--- src/rtl/vpack_stream_if.sv ---
// Handshake bundle for vpack_stream: scalar input stream and packed vector output stream.
// The DUT side uses the slave modport; the scalar source / vector sink uses master.
interface vpack_stream_if #(
   parameter int VECTOR_SIZE = 16,
   parameter int INT_SIZE    = 16
);
   localparam int CW = $clog2(VECTOR_SIZE) + 1;

   logic                                  in_valid;
   logic                                  in_ready;
   logic [INT_SIZE-1:0]                   in_data;
   logic                                  in_last;
   logic                                  out_valid;
   logic                                  out_ready;
   logic [VECTOR_SIZE-1:0][INT_SIZE-1:0]  out_data;
   logic [CW-1:0]                         out_count;

   modport master (
      output in_valid, in_data, in_last, out_ready,
      input  in_ready, out_valid, out_data, out_count
   );

   modport slave (
      input  in_valid, in_data, in_last, out_ready,
      output in_ready, out_valid, out_data, out_count
   );
endinterface

--- src/rtl/vpack_stream.sv ---
// Serial-to-parallel vector assembler: fill bank plus output register, one scalar per cycle.
// Optional early close on in_last is enabled by defining VPACK_LAST_EN.
module vpack_stream #(
   parameter int VECTOR_SIZE = 16,
   parameter int INT_SIZE    = 16
) (
   input  logic           clock,
   input  logic           resetn,
   vpack_stream_if.slave  bus
);
   localparam int IW = $clog2(VECTOR_SIZE);
   localparam int CW = IW + 1;

   typedef enum logic [0:0] {
      ST_FILL = 1'b0,
      ST_HOLD = 1'b1
   } state_t;

   state_t                                state_r;
   logic                                  in_ready_r;
   logic [IW-1:0]                         idx_r;
   logic [VECTOR_SIZE-1:0][INT_SIZE-1:0]  bank_r;
   logic                                  out_valid_r;
   logic [VECTOR_SIZE-1:0][INT_SIZE-1:0]  out_data_r;
   logic [CW-1:0]                         out_count_r;

   logic [VECTOR_SIZE-1:0][INT_SIZE-1:0]  bank_next_s;
   logic                                  accept_s;
   logic                                  take_s;
   logic                                  out_free_s;
   logic                                  last_hit_s;
   logic                                  complete_s;
   logic [CW-1:0]                         count_s;

`ifndef VPACK_LAST_EN
   logic unused_last_s;
   assign unused_last_s = bus.in_last;
`endif

   assign bus.in_ready  = in_ready_r;
   assign bus.out_valid = out_valid_r;
   assign bus.out_data  = out_data_r;
   assign bus.out_count = out_count_r;

   // Handshake decode and the fill bank as it would look after this cycle's accept.
   always_comb begin
      bank_next_s         = bank_r;
      bank_next_s[idx_r]  = bus.in_data;
      accept_s            = bus.in_valid && in_ready_r;
      take_s              = out_valid_r && bus.out_ready;
      out_free_s          = !out_valid_r || bus.out_ready;
`ifdef VPACK_LAST_EN
      last_hit_s          = bus.in_last;
`else
      last_hit_s          = 1'b0;
`endif
      complete_s          = accept_s && ((idx_r == IW'(VECTOR_SIZE - 1)) || last_hit_s);
      count_s             = {1'b0, idx_r} + CW'(1);
   end

   // Fill FSM, fill bank and output register; a take and a new load may share one edge.
   always_ff @(posedge clock or negedge resetn) begin
      if (!resetn) begin
         state_r     <= ST_FILL;
         in_ready_r  <= 1'b0;
         idx_r       <= '0;
         bank_r      <= '0;
         out_valid_r <= 1'b0;
         out_data_r  <= '0;
         out_count_r <= '0;
      end else begin
         case (state_r)
            ST_FILL: begin
               in_ready_r <= 1'b1;
               if (complete_s) begin
                  if (out_free_s) begin
                     out_data_r  <= bank_next_s;
                     out_count_r <= count_s;
                     out_valid_r <= 1'b1;
                     bank_r      <= '0;
                     idx_r       <= '0;
                  end else begin
                     // Keep idx so the held vector's lane count is still known at hand-over.
                     bank_r      <= bank_next_s;
                     state_r     <= ST_HOLD;
                     in_ready_r  <= 1'b0;
                  end
               end else begin
                  if (accept_s) begin
                     bank_r <= bank_next_s;
                     idx_r  <= idx_r + IW'(1);
                  end
                  if (take_s) begin
                     out_valid_r <= 1'b0;
                  end
               end
            end
            ST_HOLD: begin
               if (take_s) begin
                  out_data_r  <= bank_r;
                  out_count_r <= count_s;
                  out_valid_r <= 1'b1;
                  bank_r      <= '0;
                  idx_r       <= '0;
                  state_r     <= ST_FILL;
                  in_ready_r  <= 1'b1;
               end
            end
            default: begin
               state_r    <= ST_FILL;
               in_ready_r <= 1'b0;
            end
         endcase
      end
   end
endmodule
--- src/flat_wrapper.sv ---
// flat-port wrapper written by rule: the top's interface ports become plain ports
module vpack_stream_flat 
#(
   parameter int VECTOR_SIZE = 16,
   parameter int INT_SIZE    = 16
)
  (clock, resetn, bus_in_valid, bus_in_data, bus_in_last, bus_out_ready, bus_in_ready, bus_out_valid, bus_out_data, bus_out_count);
  vpack_stream_if #(.VECTOR_SIZE(VECTOR_SIZE), .INT_SIZE(INT_SIZE)) bus_i ();
  input  logic clock;
  input  logic resetn;
  input wire logic [$bits(bus_i.in_valid)-1:0] bus_in_valid;
  input wire logic [$bits(bus_i.in_data)-1:0] bus_in_data;
  input wire logic [$bits(bus_i.in_last)-1:0] bus_in_last;
  input wire logic [$bits(bus_i.out_ready)-1:0] bus_out_ready;
  output wire logic [$bits(bus_i.in_ready)-1:0] bus_in_ready;
  output wire logic [$bits(bus_i.out_valid)-1:0] bus_out_valid;
  output wire logic [$bits(bus_i.out_data)-1:0] bus_out_data;
  output wire logic [$bits(bus_i.out_count)-1:0] bus_out_count;
  assign bus_i.in_valid = bus_in_valid;
  assign bus_i.in_data = bus_in_data;
  assign bus_i.in_last = bus_in_last;
  assign bus_i.out_ready = bus_out_ready;
  assign bus_in_ready = bus_i.in_ready;
  assign bus_out_valid = bus_i.out_valid;
  assign bus_out_data = bus_i.out_data;
  assign bus_out_count = bus_i.out_count;
  vpack_stream #(.VECTOR_SIZE(VECTOR_SIZE), .INT_SIZE(INT_SIZE)) u_core (.clock(clock), .resetn(resetn), .bus(bus_i));
endmodule
--- config.mk ---
export PLATFORM = ihp-sg13g2
export DESIGN_NAME = vpack_stream_flat
export DESIGN_NICKNAME = d
export VERILOG_FILES = /design/src/rtl/vpack_stream_if.sv /design/src/rtl/vpack_stream.sv /design/src/flat_wrapper.sv
export SDC_FILE = /design/constraint.sdc
export NUM_CORES = 1
export LEC_CHECK = 0
export BUFFER_PORTS_ARGS = -buffer_cell sg13g2_buf_2
export CORE_ASPECT_RATIO = 2
export CORE_MARGIN = 30
export CORE_UTILIZATION = 53
export DETAILED_ROUTE_END_ITERATION = 12
export HOLD_SLACK_MARGIN = 0.02
export PLACE_DENSITY = 0.86
export SLEW_MARGIN = 30
export SYNTH_ARGS = -nofsm -noshare
export SYNTH_HDL_FRONTEND = slang
export SYNTH_SLANG_ARGS = --single-unit
--- constraint.sdc ---
create_clock -name clock -period 1.34 [get_ports clock]
set_input_delay 0.134 -clock clock [delete_from_list [all_inputs] [get_ports clock]]
set_output_delay 0.134 -clock clock [all_outputs]
set_load 0.005 [all_outputs]
==> impl_metrics.tcl <==
set metrics [dict create \
    violations "fanout limit, setup timing" \
    core-area_sq_um 85400 \
    max_slew_margin_pct 89.1 \
    dr.first_iter.drc_count 1353 \
    synthMostInstantiatedCell "dfrbpq_1" \
    vias_per_cell 7.06 \
    dr.pass1.iters 5 \
    cts_buffer_depth 3 \
    path_class "flip-flop to flip-flop" \
    dieArea_sq_um 127000 \
    synth_cell_types 28 \
    grt_max_degree 17 \
    io_pins 284 \
    hpwl_um 79200 \
    hold_viol_final 0 \
    worst-path-max-fanout 8 \
    setup_slack_ns -0.124 \
    grt_overflow 0 \
    track_usage_pct 10.8 \
    critPathMaxStageDelay_ns 0.24 \
    clk_latency_ns 0.34 \
    status "finished, violations left" \
    drive_gt1_share_pct 27.1 \
    cts-root-buf "buf_16" \
    placed_cells_incl_taps 2426 \
    cap_violations 0 \
    die_h_um 476 \
    fin_nets 2625 \
    syn_nets 1944 \
    start_util_pct 53.6 \
    wl_per_cell_um 43.0 \
    critPathLaunchType "flip-flop" \
    finalClockSkew_ns 0.0229 \
    final_max_slew_viol_count 0 \
    fmax_mhz 683 \
    n_antenna_cell 0 \
    cts_buffers 83 \
    pre_cts_ws_ns -0.139 \
    area_growth_syn_to_layout_pct 24.4 \
    routabilityCongestion 0.546 \
    ant_nets 0 \
    worst-path-buf-inv 4 \
    post-route-drc-count 0 \
    fp-row-count 109 \
    path_cells "nand4_1 -> o21ai_1 -> and2_2 -> buf_16 -> buf_8 -> buf_8 -> buf_16 -> mux2_1" \
    cts_tree "built" \
    synth.avg_cell_area_sq_um 23.8 \
    port_buffers 282 \
    cts.sink_count 524 \
    synth_area_leader_cell "dfrbpq_1" \
    grt_setup_unrepaired "yes" \
    synthesis.instances 1923 \
    fillers 3362 \
    hp-class "input port to flip-flop" \
    cp_slowest_cell "and2_2" \
    syn_area_sq_um 45800 \
    synth_commonest_cells "524 x dfrbpq_1, 518 x mux2_1, 228 x and2_1, 227 x a21o_1, 62 x buf_4" \
    vias 18500 \
    tap_cells 0 \
    htreeDepth 4 \
    yosysSeqAreaShare_pct 56.0 \
    worstPathArrival_ns 1.67 \
    grt_pass1_vias 18200 \
    die_x_um 268 \
    final_cells 2617 \
    wl_um 113000 \
    final_core_util_pct 66.7 \
    critPathTopFamily "simple AND/OR/NAND/NOR gates" \
    setup_viol_count_final 354 \
    timing.hold.ws_ns 0.138 \
    synth-seq-cells 524 \
    vdd_drop_max_v 0.0164 \
    power_density_nw_per_um2 998 \
    synth_area_leaders "dfrbpq_1 56%, mux2_1 21%, a21o_1 6.3%" \
    path_clk_slew_ns 0.03 \
    crit_path_end_kind "flip-flop" \
    required_ns 1.54 \
    min_period_ns 1.46 \
    grt_antenna_before_repair 0 \
    yosys_most_used_dff "dfrbpq_1" \
    synth_top_area_share_pct 56.0 \
    leakage_nw 2400 \
    ys_warn_count 1 \
    power_mw 56.9 \
    fin_crit_sh_pct 109 \
    drv_fanout 1 \
    worstMarginPinSlew_ns 0.273 \
    grt_pass1_wl_um 156000 \
]
[tightest hold or removal path: stages]
cell	delay, ns
buf_2	0.13
and2_1	0.10
a21o_1	0.07
[state kept, by name, summed over array words and instances, names as in the netlist]
name / flops
u_core.bus.out_valid: 1
u_core.bus.out_count: 5
u_core.bus.out_data: 256
u_core.bus.in_ready: 1
u_core.bank_r: 256
u_core.state_r: 1
u_core.idx_r: 4
[cell type report]
class	instances	area, sq um	share of cell area [%]
clock buffers	97	4400	7.72
inverters	34	185	0.325
multi-input cells	1140	16100	28.3
clock inverters	1	10.9	0.0191
flip-flops and latches	524	25700	45.0
repair buffers	821	10600	18.6
[stage by stage]
step	area, sq um	setup TNS, ns
detailed placement	49600	-18.80
floorplan	45800	0
finish	57000	-14.69
global route	57000	-32.52
CTS	54700	-1.18
global placement	49600	-6.35
[path summary, 6_finish.rpt]
| kind | endpoint | depth (start not counted) | start | slack [ns] |
|---|---|---|---|---|
| min | u_core.bank_r[30]$_DFFE_PN0P_ | 3 | bus_in_data[14] | 0.14 |
| max | u_core.bus.out_data[100]$_DFFE_PN0P_ | 8 | u_core.idx_r[2]$_DFFE_PN0P_ | -0.12 |
| max in group asynchronous | u_core.bus.out_data[63]$_DFFE_PN0P_ | 4 | resetn | 0.65 |
| min reg2reg | u_core.bank_r[201]$_DFFE_PN0P_ | 2 | u_core.bank_r[201]$_DFFE_PN0P_ | 0.30 |
| max reg2reg | u_core.bus.out_data[100]$_DFFE_PN0P_ | 8 | u_core.idx_r[2]$_DFFE_PN0P_ | -0.12 |
| min in group asynchronous | u_core.bank_r[84]$_DFFE_PN0P_ | 3 | resetn | 0.23 |
[layer usage]
metal / up-vias / share of wire [%] / wire, um / global-route usage, %
Metal4: 8 / 6.5 / 7350 / 1.03
Metal3: 825 / 37 / 41800 / 14.0
Metal2: 9212 / 56 / 63400 / 30.2
Metal5: - / 0.042 / 47 / 0
Metal1: 8424 / - / - / -
[power by group]
group	switching [mW]	internal [mW]	total, mW
Clock	5.07	10.5	15.6
Sequential	1.59	26.8	28.4
Combinational	5.50	7.37	12.9
[logic make-up (layout without fill, tap and decap cells)]
| family | count (synthesis) | in the layout | share of synthesized area, % |
|---|---|---|---|
| multiplexers | 518 | 518 | 20.5 |
| AND/OR/NAND/NOR | 341 | 341 | 6.61 |
| buffers and inverters | 259 | 953 | 9.27 |
| XOR/XNOR | 2 | 2 | 0.0634 |
| AO/OA/AOI/OAI | 279 | 279 | 7.51 |
| flip-flops | 524 | 524 | 56.0 |
[what timing repair did]
item,CTS,global route
hold buffers,2,1
setup buffers,28,67
resized for setup,65,190
hold endpoints to repair,1,2
setup endpoints to repair,423,400
pin swaps,7,67
[cells in the final DEF, fill, tap and decap left out, types with 3 or more instances in the layout]
cell | netlist | layout
a221oi_1 | 15 | 15
dlygate4sd3_1 | 0 | 3
buf_8 | 48 | 122
nand2_2 | 1 | 3
a21o_1 | 227 | 227
nor2b_2 | 0 | 3
nor2_1 | 5 | 3
buf_16 | 30 | 141
buf_1 | 56 | 260
nor3_1 | 29 | 5
nor3_2 | 1 | 25
buf_2 | 29 | 350
or2_1 | 16 | 10
mux2_1 | 518 | 516
and2_2 | 0 | 3
inv_1 | 34 | 34
buf_4 | 62 | 42
nand2b_1 | 6 | 3
nand2_1 | 43 | 41
and2_1 | 228 | 225
nor2_2 | 1 | 3
dfrbpq_1 | 524 | 522
o21ai_1 | 34 | 34
or2_2 | 0 | 6
nand2b_2 | 0 | 3
No activity file was read; power rests on OpenSTA's default activity.
